File: src/rtl/m68k_bus_target.sv
`default_nettype none
// ============================================================================
// Module   : m68k_bus_target
// Function : 68000 asynchronous-bus responder; forwards one CPU access per bus
//            cycle to a req/ack backend and returns DTACK after a minimum
//            number of wait states. Define M68K_BUS_TARGET_BERR_EN to enable
//            the backend timeout / bus-error path.
// Revision : 1.0 - initial release
// ============================================================================
module m68k_bus_target #(
    parameter logic [22:0] BASE_ADDR   = 23'h000000,
    parameter logic [22:0] ADDR_MASK   = 23'h7FFF80,
    parameter int          WAIT_STATES = 0
`ifdef M68K_BUS_TARGET_BERR_EN
    ,
    parameter int          TIMEOUT     = 64
`endif
) (
    input  logic        MCLK,
    input  logic        reset,
    input  logic        AS,
    input  logic        UDS,
    input  logic        LDS,
    input  logic        RW,
    input  logic [22:0] ADDRESS,
    input  logic [15:0] DATA_I,
    output logic [15:0] DATA_O,
    output logic        DATA_OE,
    output logic        DTACK,
    output logic        BERR,
    output logic        be_req,
    output logic        be_we,
    output logic [22:0] be_addr,
    output logic [1:0]  be_sel,
    output logic [15:0] be_wdata,
    input  logic [15:0] be_rdata,
    input  logic        be_ack
);

    typedef enum logic [1:0] {
        S_IDLE = 2'd0,
        S_REQ  = 2'd1,
        S_ACK  = 2'd2,
        S_BERR = 2'd3
    } state_t;

    localparam logic [3:0] C_WAIT_INIT = 4'(WAIT_STATES);

    logic        as_q, uds_q, lds_q, rw_q;
    logic [22:0] address_q;
    logic [15:0] data_i_q;

    state_t      state_q, state_d;
    logic [22:0] be_addr_q, be_addr_d;
    logic        be_we_q, be_we_d;
    logic [1:0]  be_sel_q, be_sel_d;
    logic [15:0] be_wdata_q, be_wdata_d;
    logic [15:0] data_o_q, data_o_d;
    logic [3:0]  wait_q, wait_d;
    logic        ack_seen_q, ack_seen_d;
    logic        abort_q, abort_d;

`ifdef M68K_BUS_TARGET_BERR_EN
    localparam int                C_TO_W    = $clog2(TIMEOUT + 1);
    localparam logic [C_TO_W-1:0] C_TO_LAST = C_TO_W'(TIMEOUT - 1);
    logic [C_TO_W-1:0] to_q, to_d;
`endif

    logic w_hit;
    logic w_done;

    assign w_hit  = ~as_q & (~uds_q | ~lds_q) &
                    ((address_q & ADDR_MASK) == (BASE_ADDR & ADDR_MASK));
    assign w_done = be_ack | ack_seen_q;

    always_ff @(posedge MCLK) begin
        if (reset) begin
            as_q       <= 1'b1;
            uds_q      <= 1'b1;
            lds_q      <= 1'b1;
            rw_q       <= 1'b1;
            address_q  <= '0;
            data_i_q   <= '0;
            state_q    <= S_IDLE;
            be_addr_q  <= '0;
            be_we_q    <= 1'b0;
            be_sel_q   <= '0;
            be_wdata_q <= '0;
            data_o_q   <= '0;
            wait_q     <= '0;
            ack_seen_q <= 1'b0;
            abort_q    <= 1'b0;
`ifdef M68K_BUS_TARGET_BERR_EN
            to_q       <= '0;
`endif
        end else begin
            as_q       <= AS;
            uds_q      <= UDS;
            lds_q      <= LDS;
            rw_q       <= RW;
            address_q  <= ADDRESS;
            data_i_q   <= DATA_I;
            state_q    <= state_d;
            be_addr_q  <= be_addr_d;
            be_we_q    <= be_we_d;
            be_sel_q   <= be_sel_d;
            be_wdata_q <= be_wdata_d;
            data_o_q   <= data_o_d;
            wait_q     <= wait_d;
            ack_seen_q <= ack_seen_d;
            abort_q    <= abort_d;
`ifdef M68K_BUS_TARGET_BERR_EN
            to_q       <= to_d;
`endif
        end
    end

    always_comb begin
        state_d    = state_q;
        be_addr_d  = be_addr_q;
        be_we_d    = be_we_q;
        be_sel_d   = be_sel_q;
        be_wdata_d = be_wdata_q;
        data_o_d   = data_o_q;
        wait_d     = wait_q;
        ack_seen_d = ack_seen_q;
        abort_d    = abort_q;
`ifdef M68K_BUS_TARGET_BERR_EN
        to_d       = to_q;
`endif
        case (state_q)
            S_IDLE: begin
                ack_seen_d = 1'b0;
                abort_d    = 1'b0;
                if (w_hit) begin
                    be_addr_d  = address_q;
                    be_we_d    = ~rw_q;
                    be_sel_d   = {~uds_q, ~lds_q};
                    be_wdata_d = data_i_q;
                    wait_d     = C_WAIT_INIT;
`ifdef M68K_BUS_TARGET_BERR_EN
                    to_d       = '0;
`endif
                    state_d    = S_REQ;
                end
            end
            S_REQ: begin
                if (wait_q != 4'd0) wait_d = wait_q - 4'd1;
                // Once AS has gone away the cycle is abandoned for good, even if AS returns.
                if (as_q) abort_d = 1'b1;
                if (be_ack && !ack_seen_q) begin
                    ack_seen_d = 1'b1;
                    if (!be_we_q) data_o_d = be_rdata;
                end
                if (w_done) begin
                    if (as_q || abort_q)        state_d = S_IDLE;
                    else if (wait_q == 4'd0)    state_d = S_ACK;
                end
`ifdef M68K_BUS_TARGET_BERR_EN
                else if (to_q == C_TO_LAST) state_d = S_BERR;
                else                        to_d    = to_q + 1'b1;
`endif
            end
            S_ACK: begin
                if (as_q) state_d = S_IDLE;
            end
            S_BERR: begin
                if (as_q) state_d = S_IDLE;
            end
            default: state_d = S_IDLE;
        endcase
    end

    assign be_req   = (state_q == S_REQ) & ~ack_seen_q;
    assign be_we    = be_we_q;
    assign be_addr  = be_addr_q;
    assign be_sel   = be_sel_q;
    assign be_wdata = be_wdata_q;
    assign DATA_O   = data_o_q;
    assign DTACK    = (state_q != S_ACK);
    assign DATA_OE  = (state_q == S_ACK) & ~be_we_q;
`ifdef M68K_BUS_TARGET_BERR_EN
    assign BERR     = (state_q != S_BERR);
`else
    assign BERR     = 1'b1;
`endif

endmodule
`default_nettype wire

File: config.mk
export PLATFORM = asap7
export DESIGN_NAME = m68k_bus_target
export DESIGN_NICKNAME = d
export VERILOG_FILES = /design/src/rtl/m68k_bus_target.sv
export SDC_FILE = /design/constraint.sdc
export NUM_CORES = 1
export LEC_CHECK = 0
export BUFFER_PORTS_ARGS = -buffer_cell BUFx2_ASAP7_75t_R
export CAP_MARGIN = 5
export CORE_UTILIZATION = 57
export CORNER = BC
export CTS_BUF_LIST = BUFx16f_ASAP7_75t_R
export CTS_CLUSTER_DIAMETER = 15
export DETAILED_ROUTE_END_ITERATION = 10
export GPL_TIMING_DRIVEN = 0
export PLACE_DENSITY = 0.83
export SLEW_MARGIN = 20
export SYNTH_ARGS = -nofsm -noshare
export SYNTH_HDL_FRONTEND = slang
export SYNTH_SLANG_ARGS = --single-unit
export TNS_END_PERCENT = 1
File: constraint.sdc
# times in ps, capacitances in fF
create_clock -name MCLK -period 520 [get_ports MCLK]
set_input_delay 52 -clock MCLK [delete_from_list [all_inputs] [get_ports MCLK]]
set_output_delay 52 -clock MCLK [all_outputs]
set_load 2 [all_outputs]
==> results.json, run 1 <==
{
  "crit_type": "reg -> out",
  "ff_latch_area_um2": 31.78,
  "gp_congestion": 0.5390,
  "slew_viol_final": 0,
  "first_iter_violations": 75,
  "hold_buffers": 0,
  "syn-num-nets": 457,
  "wl_per_cell_um": 1.669,
  "combPwrFrac": 0.053,
  "path_delay_family": "buffers and inverters",
  "setup_viol": 0,
  "layout-drive-gt1-share": 0.4672,
  "worst_ir_drop_vdd_v": 0.004425,
  "io_pins": 124,
  "worstSkewPairLatency_ps": 39,
  "crit_chain": "BUFx6f, INVx1, BUFx2, AND3x1, BUFx2",
  "routed_wl_um": 1013,
  "yosysUniqueCellTypes": 28,
  "cp.arrival_ps": 162,
  "clock_sinks": 109,
  "area_delta_synth_final_pct": 26.05,
  "grt_start_max_net_pins": 20,
  "die_x_um": 12.16,
  "pwr-share-clk": 0.480,
  "multiInputGateArea_um2": 21.51,
  "r2r_setup_slack_ps": 320,
  "cap_violations": 0,
  "cts_setup_buffers": 0,
  "initial_core_util": 0.5838,
  "cts_tree": "built",
  "num_rows": 37,
  "cp_max_fo": 10,
  "port_buffers": 122,
  "insertedDiodeCount": 0,
  "hold_ws_ps": 24.09,
  "grtUsageTotal": 0.08635,
  "leakagePower_nw": 45.32,
  "ant_nets": 0,
  "overflow": 0,
  "fin_nets": 590,
  "final-hold-violation-count": 0,
  "die_y_um": 12.16,
  "post-route-drc-count": 0,
  "crit_top_cell": "BUFx2",
  "drt_first_pass_iters": 3,
  "first_global_vias": 3690,
  "cpPeakStageDelay_ps": 37,
  "clk_pin_slew_ps": 12,
  "cts-resized-gates": 0,
  "die_area_um2": 148.0,
  "place_hpwl_um": 768.3,
  "syn_avg_cell_area_um2": 0.1491,
  "p_switching_mw": 0.1535,
  "p_int_mw": 0.5404,
  "finalCritPeriodShare": 0.4121,
  "dp_slack_ps": 316.6,
  "required_ps": 468,
  "postSynthCellCount": 395,
  "numCtsBuffers": 9,
  "power.total_mw": 0.6940,
  "grt_pass1_wl_um": 1674,
  "tightestPinTransition_ps": 68.62,
  "via_per_inst": 6.028,
  "yosysTopAreaCellShare": 0.5397,
  "netSwitchingFraction": 0.2212,
  "ys_seq_area_frac": 0.5397,
  "status": "finished, final reports clean",
  "nFillCells": 488,
  "cp-end-kind": "output pin",
  "fin_tns_setup_ps": 0,
  "min_period_ps": 214.3,
  "clock_skew_ps": 3.777,
  "ys_ff_latch": 109,
  "cts-root-buf": "BUFx16f",
  "core-area_um2": 100.9,
  "yosys-top-cells-area": "DFFHQNx1, AOI211x1, AND2x2",
  "syn_area_um2": 58.89,
  "max-slew-margin-rel": 0.7856,
  "seq_power_share": 0.466,
  "worst_hold_path_type": "in -> reg",
  "setup_slack_ps": 305.7,
  "yosysWarningCount": 1,
  "num_vias": 3659,
  "start_kind": "register",
  "clock.fmax_mhz": 4667,
  "power.density_nw_per_um2": 9349,
  "htreeDepth": 3,
  "cts_buffer_depth": 2,
  "path_buf_inv": 4,
  "yosysTopAreaCell": "DFFHQNx1",
  "slowest_stage": "DFFHQNx1",
  "rsz0062_at_grt": "no"
}
[area by class of cell]
class                           count  area share
Clock inverter                      5     0.01021
Buffer                             30     0.03477
Sequential cell                   109      0.4282
Tap cell                           74     0.02907
Tie cell                            1   0.0005893
Multi-Input combinational cell    187      0.2897
Timing Repair Buffer              122      0.1198
Clock buffer                       11     0.04753
Inverter                           68     0.04007
[worst register-to-register path: stages (launching register included)]
cell,delay (ps)
DFFHQNx1,53
AND4x1,26
AND4x2,32
BUFx6f,19
AO31x2,31
BUFx12f,27
NOR2x2,9
[power groups by stage]
stage | registers [mW] | logic [mW] | clock network, mW
after floorplan | 0.332 | 0.0240 | 0
after global placement | 0.333 | 0.0367 | 0
after detailed placement | 0.333 | 0.0370 | 0
after CTS | 0.324 | 0.0372 | 0.335
after global routing | 0.324 | 0.0388 | 0.344
final | 0.324 | 0.0370 | 0.333
[stage by stage]
stage	util	instance area [um2]	std cells
finish	0.7358	74.23	607
CTS	0.7358	74.23	607
global route	0.7358	74.23	607
global placement	0.6933	69.94	591
detailed placement	0.6933	69.94	591
floorplan	-	58.89	395
[flip-flops by register name, summed over array words and instances (netlist names)]
| register | cells |
|---|---|
| wait_q | 4 |
| data_i_q | 16 |
| be_we | 1 |
| address_q | 23 |
| DATA_O | 16 |
| be_wdata | 16 |
| lds_q | 1 |
| uds_q | 1 |
| rw_q | 1 |
| abort_q | 1 |
| state_q | 2 |
| be_addr | 23 |
| be_sel | 2 |
| ack_seen_q | 1 |
| as_q | 1 |
[final timing paths]
kind,from,end,depth (start not counted)
setup reg to reg,as_q,be_addr[22],6
hold reg to reg,wait_q[3],wait_q[3],1
hold / removal,ADDRESS[18],address_q[18],2
setup / recovery,state_q[1],DATA_OE,5
[synthesized netlist by cell type]
cell,instances
AND2x2,41
AND3x1,4
AND4x1,31
AND4x2,1
AND5x2,1
AO21x1,4
AO31x2,4
AOI211x1,27
AOI21x1,3
BUFx12f,1
BUFx2,23
BUFx3,4
BUFx6f,2
DFFHQNx1,109
INVx1,68
NAND2x1,20
NAND3x1,1
NOR2x1,7
NOR2x2,10
OA211x2,16
OA21x2,3
OAI21x1,2
OR2x2,4
OR3x1,1
OR4x1,3
OR5x1,3
TIEHIx1,1
XOR2x2,1
[placed cells by master, fill, tap and decap left out, drive strengths merged, types with 2 or more instances in the layout]
| master | instances |
|---|---|
| NOR2 | 17 |
| AOI21 | 3 |
| NAND2 | 20 |
| BUF | 163 |
| AND2 | 41 |
| INV | 72 |
| AO21 | 4 |
| AND4 | 32 |
| OA21 | 3 |
| AO31 | 4 |
| OR2 | 4 |
| OR5 | 3 |
| AOI211 | 27 |
| DFFHQN | 109 |
| AND3 | 4 |
| OR4 | 3 |
| OAI21 | 2 |
| OA211 | 16 |
[kinds of logic (layout without fill, tap and decap cells)]
logic type | after synthesis | count (layout) | share of synthesized area
AND/OR/NAND/NOR | 127 | 127 | 0.2137
flip-flops | 109 | 109 | 0.5397
buffers and inverters | 98 | 236 | 0.09433
AO/OA/AOI/OAI | 59 | 59 | 0.1488
other | 1 | 1 | 0.0007428
XOR/XNOR | 1 | 1 | 0.002723
[metal layers]
layer / GRT usage / routed length, um / up-vias
M7: 0 / 0 / -
M6: 0 / 0 / 0
M5: 0.03085 / 47 / 0
M4: 0.05267 / 133 / 56
M3: 0.1583 / 450 / 227
M2: 0.1863 / 382 / 1828
M1: - / - / 1548
Power figures use the tool's default switching activity.
==> run 2, diff against run 1 <==
--- a/config.mk
+++ b/config.mk
@@ -7,13 +7,13 @@
 export LEC_CHECK = 0
 export BUFFER_PORTS_ARGS = -buffer_cell BUFx2_ASAP7_75t_R
 export CAP_MARGIN = 5
-export CORE_UTILIZATION = 57
+export CORE_UTILIZATION = 48
 export CORNER = BC
 export CTS_BUF_LIST = BUFx16f_ASAP7_75t_R
 export CTS_CLUSTER_DIAMETER = 15
 export DETAILED_ROUTE_END_ITERATION = 10
 export GPL_TIMING_DRIVEN = 0
-export PLACE_DENSITY = 0.83
+export PLACE_DENSITY = 0.74
 export SLEW_MARGIN = 20
 export SYNTH_ARGS = -nofsm -noshare
 export SYNTH_HDL_FRONTEND = slang
==> constraint.sdc (replaced) <==
# times in ps, capacitances in fF
create_clock -name MCLK -period 190 [get_ports MCLK]
set_input_delay 19 -clock MCLK [delete_from_list [all_inputs] [get_ports MCLK]]
set_output_delay 19 -clock MCLK [all_outputs]
set_load 2 [all_outputs]
==> results.json, run 2 (same netlist as run 1, synthesis figures left out) <==
{
  "ant_nets": 0,
  "setup_viol": 0,
  "p_switching_mw": 0.4139,
  "reg2regPathDepth": 7,
  "grt_start_max_net_pins": 19,
  "worstSkewPairLatency_ps": 39,
  "tightestPinTransition_ps": 44.48,
  "cp-end-kind": "register",
  "max-slew-margin-rel": 0.8610,
  "hold_ws_ps": 3.073,
  "crit_chain": "BUFx6f, AND4x1, OA21x2, BUFx4f, BUFx4f, AND4x1, AOI211x1",
  "first_iter_violations": 97,
  "path_delay_family": "buffers and inverters",
  "grt_pass1_wl_um": 1802,
  "wl_per_cell_um": 1.608,
  "initial_core_util": 0.4950,
  "status": "finished, final reports clean",
  "path_buf_inv": 3,
  "worst_ir_drop_vdd_v": 0.01381,
  "min_period_ps": 184.0,
  "num_rows": 40,
  "worst_hold_path_type": "in -> reg",
  "cts-root-buf": "BUFx16f",
  "hp-start": "ADDRESS[21]",
  "clock_sinks": 109,
  "hold_end": "address_q[21]",
  "htreeDepth": 3,
  "utilization": 0.6665,
  "gp_congestion": 0.5289,
  "grtUsageTotal": 0.08246,
  "port_buffers": 122,
  "overflow": 0,
  "via_per_inst": 5.784,
  "slew_viol_final": 0,
  "pwr-share-clk": 0.466,
  "clk_pin_slew_ps": 12,
  "area_delta_synth_final_pct": 34.66,
  "r2r_setup_slack_ps": 6,
  "setup_slack_ps": 6.025,
  "final_common_cell": "BUFx2",
  "rsz0062_at_grt": "no",
  "final_cell_mix": "BUFx2, DFFHQNx1, INVx1",
  "cp_max_fo": 10,
  "dp_slack_ps": -10.66,
  "cpPeakStageDelay_ps": 39,
  "crit_type": "reg -> reg",
  "r2r_start": "state_q[1]",
  "insertedDiodeCount": 0,
  "cts_buffer_depth": 2,
  "cp.arrival_ps": 216,
  "core-area_um2": 119.0,
  "start_kind": "register",
  "num_vias": 3910,
  "drt_first_pass_iters": 4,
  "netSwitchingFraction": 0.2166,
  "numCtsBuffers": 9,
  "p_int_mw": 1.497,
  "hold-path-cell-count": 3,
  "finalCritPeriodShare": 0.9683,
  "final-hold-violation-count": 0,
  "die_x_um": 13.08,
  "seq_power_share": 0.464,
  "leakagePower_nw": 48.46,
  "clock_skew_ps": 4.395,
  "clock.fmax_mhz": 5436,
  "layout-drive-gt1-share": 0.5268,
  "combPwrFrac": 0.070,
  "reg2reg_to": "be_wdata[8]",
  "cts_tree": "built",
  "required_ps": 222,
  "first_global_vias": 3949,
  "place_hpwl_um": 783,
  "die_y_um": 13.08,
  "routed_wl_um": 1087,
  "cap_violations": 0,
  "fin_nets": 653,
  "die_area_um2": 171.0,
  "slowest_stage": "DFFHQNx1",
  "post-route-drc-count": 0,
  "power.density_nw_per_um2": 24100,
  "io_pins": 124
}
==> run 2: power by group through the flow <==
stage,clock (mW),sequential [mW],combinational [mW]
2_1_floorplan,0,0.910,0.0656
3_3_place_gp,0,0.910,0.101
3_5_place_dp,0,0.911,0.102
4_1_cts,0.901,0.887,0.132
5_1_grt,0.924,0.885,0.140
6_report,0.891,0.886,0.134
==> run 2: layout make-up <==
cell class	count	area, um2
fillers	568	39.67
flip-flops and latches	109	31.80
multi-input cells	187	21.64
repair buffers	185	13.59
clock buffers	11	3.528
inverters	68	2.974
plain buffers	30	2.756
well taps	80	2.333
clock inverters	5	0.6415
tie cells	1	0.04374
==> run 2: worst register-to-register path, stage by stage (launching register included) <==
cell	delay, ps
DFFHQNx1	39
BUFx6f	17
AND4x1	24
OA21x2	22
BUFx4f	20
BUFx4f	20
AND4x1	26
AOI211x1	9
==> run 2: how the worst max path moves through the flow <==
| stage | from | cells past startpoint | end | slack [ps] |
|---|---|---|---|---|
| after CTS | as_q | 6 | be_wdata[7] | 0.9 |
| final | state_q[1] | 7 | be_wdata[8] | 6 |
| after global placement | as_q | 6 | be_addr[16] | -10 |
| after detailed placement | as_q | 6 | be_addr[21] | -11 |
| after global routing | state_q[1] | 7 | be_wdata[8] | 1 |
| after floorplan | as_q | 6 | be_addr[13] | 2 |
==> run 2: timing repair <==
action | in CTS | in global routing
hold buffers | 60 | 0
setup endpoints to repair | 29 | 32
endpoints found under the hold margin | 60 | 0
setup buffers | 2 | 1
gates cloned | 0 | 0
pin swaps | 1 | 0
resized for setup | 4 | 5
==> run 2: metal layers <==
layer / routed length [um] / track usage
M5: 48 / 0.03246
M2: 410 / 0.1750
M4: 126 / 0.04190
M6: 0 / 0
M7: 0 / 0
M3: 503 / 0.1572
==> run 2: stage by stage <==
step	instance area (um2)	TNS, ps	cells	total power [mW]
global placement	70.13	-119.3	597	1.011
CTS	79.10	0	675	1.920
floorplan	58.90	0	395	0.9755
global route	79.30	0	676	1.950
finish	79.30	0	676	1.911
detailed placement	70.13	-144.5	597	1.012
==> run 3, diff against run 2 <==
--- a/config.mk
+++ b/config.mk
@@ -5,8 +5,10 @@
 export SDC_FILE = /design/constraint.sdc
 export NUM_CORES = 1
 export LEC_CHECK = 0
+export ABC_AREA = 1
 export BUFFER_PORTS_ARGS = -buffer_cell BUFx2_ASAP7_75t_R
 export CAP_MARGIN = 5
+export CORE_MARGIN = 1.2
 export CORE_UTILIZATION = 48
 export CORNER = BC
 export CTS_BUF_LIST = BUFx16f_ASAP7_75t_R
==> results.json, run 3 <==
{
  "status": "finished, final reports clean",
  "core-area_um2": 124.9,
  "fin_cells": 714,
  "initial_core_util": 0.4947,
  "cp_max_fo": 5,
  "area_delta_synth_final_pct": 31.19,
  "rsz0062_at_grt": "no",
  "required_ps": 217,
  "cap_violations": 0,
  "start_kind": "register",
  "port_buffers": 121,
  "yosysWarningCount": 1,
  "worst_ir_drop_vdd_v": 0.01558,
  "die_area_um2": 189.0,
  "worst_hold_path_type": "in -> reg",
  "power.total_mw": 1.803,
  "syn_area_um2": 61.81,
  "gp_congestion": 0.5788,
  "layout-drive-gt1-share": 0.5190,
  "ant_nets": 0,
  "synth_common_cells": "DFFHQNx1, INVx1, NOR2x1",
  "finalCritPeriodShare": 0.9569,
  "drt_first_pass_iters": 3,
  "setup_slack_ps": 8.195,
  "crit_chain": "INVx3, NOR2x1, INVx1, NOR2x1, AOI21x1, NAND2x1, AOI21x1",
  "hold_ws_ps": 1.163,
  "ys_ff_latch": 109,
  "yosys_most_used_dff": "DFFHQNx1",
  "htreeDepth": 3,
  "yosysUniqueCellTypes": 28,
  "ys_seq_area_frac": 0.5143,
  "clock_skew_ps": 6.276,
  "final-hold-violation-count": 0,
  "final_cell_mix": "BUFx2, DFFHQNx1, INVx1",
  "fin_nets": 690,
  "min_period_ps": 181.8,
  "leakagePower_nw": 52.04,
  "first_iter_violations": 65,
  "numCtsBuffers": 9,
  "path_buf_inv": 2,
  "grt_start_max_net_pins": 17,
  "clock.fmax_mhz": 5500,
  "clk_pin_slew_ps": 10,
  "routed_wl_um": 1113,
  "clock_sinks": 109,
  "postSynthCellCount": 431,
  "slew_viol_final": 0,
  "syn-num-nets": 493,
  "io_pins": 124,
  "cts_buffer_depth": 2,
  "worstSkewPairLatency_ps": 41,
  "synthMostInstantiatedCell": "DFFHQNx1",
  "r2r_setup_slack_ps": 8,
  "path_delay_family": "simple AND/OR/NAND/NOR gates",
  "via_per_inst": 5.602,
  "setup_viol": 0,
  "final_common_cell": "BUFx2",
  "num_vias": 4000,
  "yosysTopAreaCellShare": 0.5143,
  "tightestPinTransition_ps": 43.69,
  "cts_tree": "built",
  "cp-end-kind": "register",
  "cts-root-buf": "BUFx16f",
  "yosys-top-cells-area": "DFFHQNx1, NOR2x1, AND2x2",
  "first_global_vias": 4137,
  "place_hpwl_um": 853.7,
  "syn_avg_cell_area_um2": 0.1434,
  "power.density_nw_per_um2": 22240,
  "yosysTopAreaCell": "DFFHQNx1",
  "dp_slack_ps": -4.155,
  "slowest_stage": "DFFHQNx1",
  "die_y_um": 13.75,
  "dp.cells": 634,
  "cp.arrival_ps": 209,
  "cpPeakStageDelay_ps": 46,
  "async_flop_share": 0,
  "num_rows": 41,
  "post-route-drc-count": 0,
  "grt_pass1_wl_um": 1813,
  "crit_type": "reg -> reg",
  "utilization": 0.6490,
  "insertedDiodeCount": 0,
  "grtUsageTotal": 0.07368,
  "die_x_um": 13.75,
  "overflow": 0,
  "wl_per_cell_um": 1.559,
  "max-slew-margin-rel": 0.8635
}
[run 3: logic make-up after synthesis]
family / after synthesis / share of synthesized area
AO/OA/AOI/OAI: 71 / 0.1272
other: 1 / 0.0007077
flip-flops: 109 / 0.5143
XOR/XNOR: 1 / 0.002595
AND/OR/NAND/NOR: 156 / 0.2628
buffers and inverters: 93 / 0.09247
[run 3: final cells by class]
cell class	instances	area, um2
buffer	23	2.624
clock buffer	9	2.887
clock inverter	6	0.4082
fill	629	43.86
inverter	70	3.091
multi-input combinational	228	24.26
sequential	109	31.80
tap	82	2.391
tie	1	0.04374
timing repair buffer	186	13.57
[run 3: stage by stage]
stage          TNS (ps)  cell area [um2]
3_5_place_dp     -62.70            73.02
3_3_place_gp     -35.55            73.02
5_1_grt               0            81.08
4_1_cts               0            80.70
2_1_floorplan         0            61.80
6_report              0            81.08
[run 3: what timing repair did]
action	in CTS	in global routing
endpoints found under the setup margin	2	21
hold endpoints to repair	64	4
hold buffers	60	4
gates resized for setup	1	0
setup buffers	0	1
gates cloned	0	0
[run 3: worst paths after layout]
path	cells after the start	end	startpoint
worst max-delay path	7	wait_q[2]	state_q[1]
worst min-delay path	3	data_i_q[7]	DATA_I[7]
worst max register to register	7	wait_q[2]	state_q[1]
worst min register to register	1	DATA_O[14]	DATA_O[14]
[run 3: routing by layer]
| metal | up-vias | global-route usage | routed length (um) | share of wire |
|---|---|---|---|---|
| M1 | 1694 | - | - | - |
| M7 | - | 0 | 0 | 0 |
| M4 | 94 | 0.02939 | 72 | 0.065 |
| M2 | 2033 | 0.1434 | 414 | 0.37 |
| M6 | 0 | 0 | 0 | 0 |
| M3 | 179 | 0.1490 | 543 | 0.49 |
| M5 | 0 | 0.03975 | 83 | 0.075 |
[run 3: report_power, final]
group	total (mW)	leakage [nW]	switching [mW]	internal, mW
clock network	0.772	3.20	0.329	0.443
registers	0.887	17.7	0.00690	0.880
logic	0.143	31.2	0.0607	0.0827
[run 3: worst reg2reg max path, stage by stage (launching register included)]
cell and delay (ps):
DFFHQNx1 46, INVx3 14, NOR2x1 21, INVx1 18, NOR2x1 27, AOI21x1 25
NAND2x1 11, AOI21x1 10
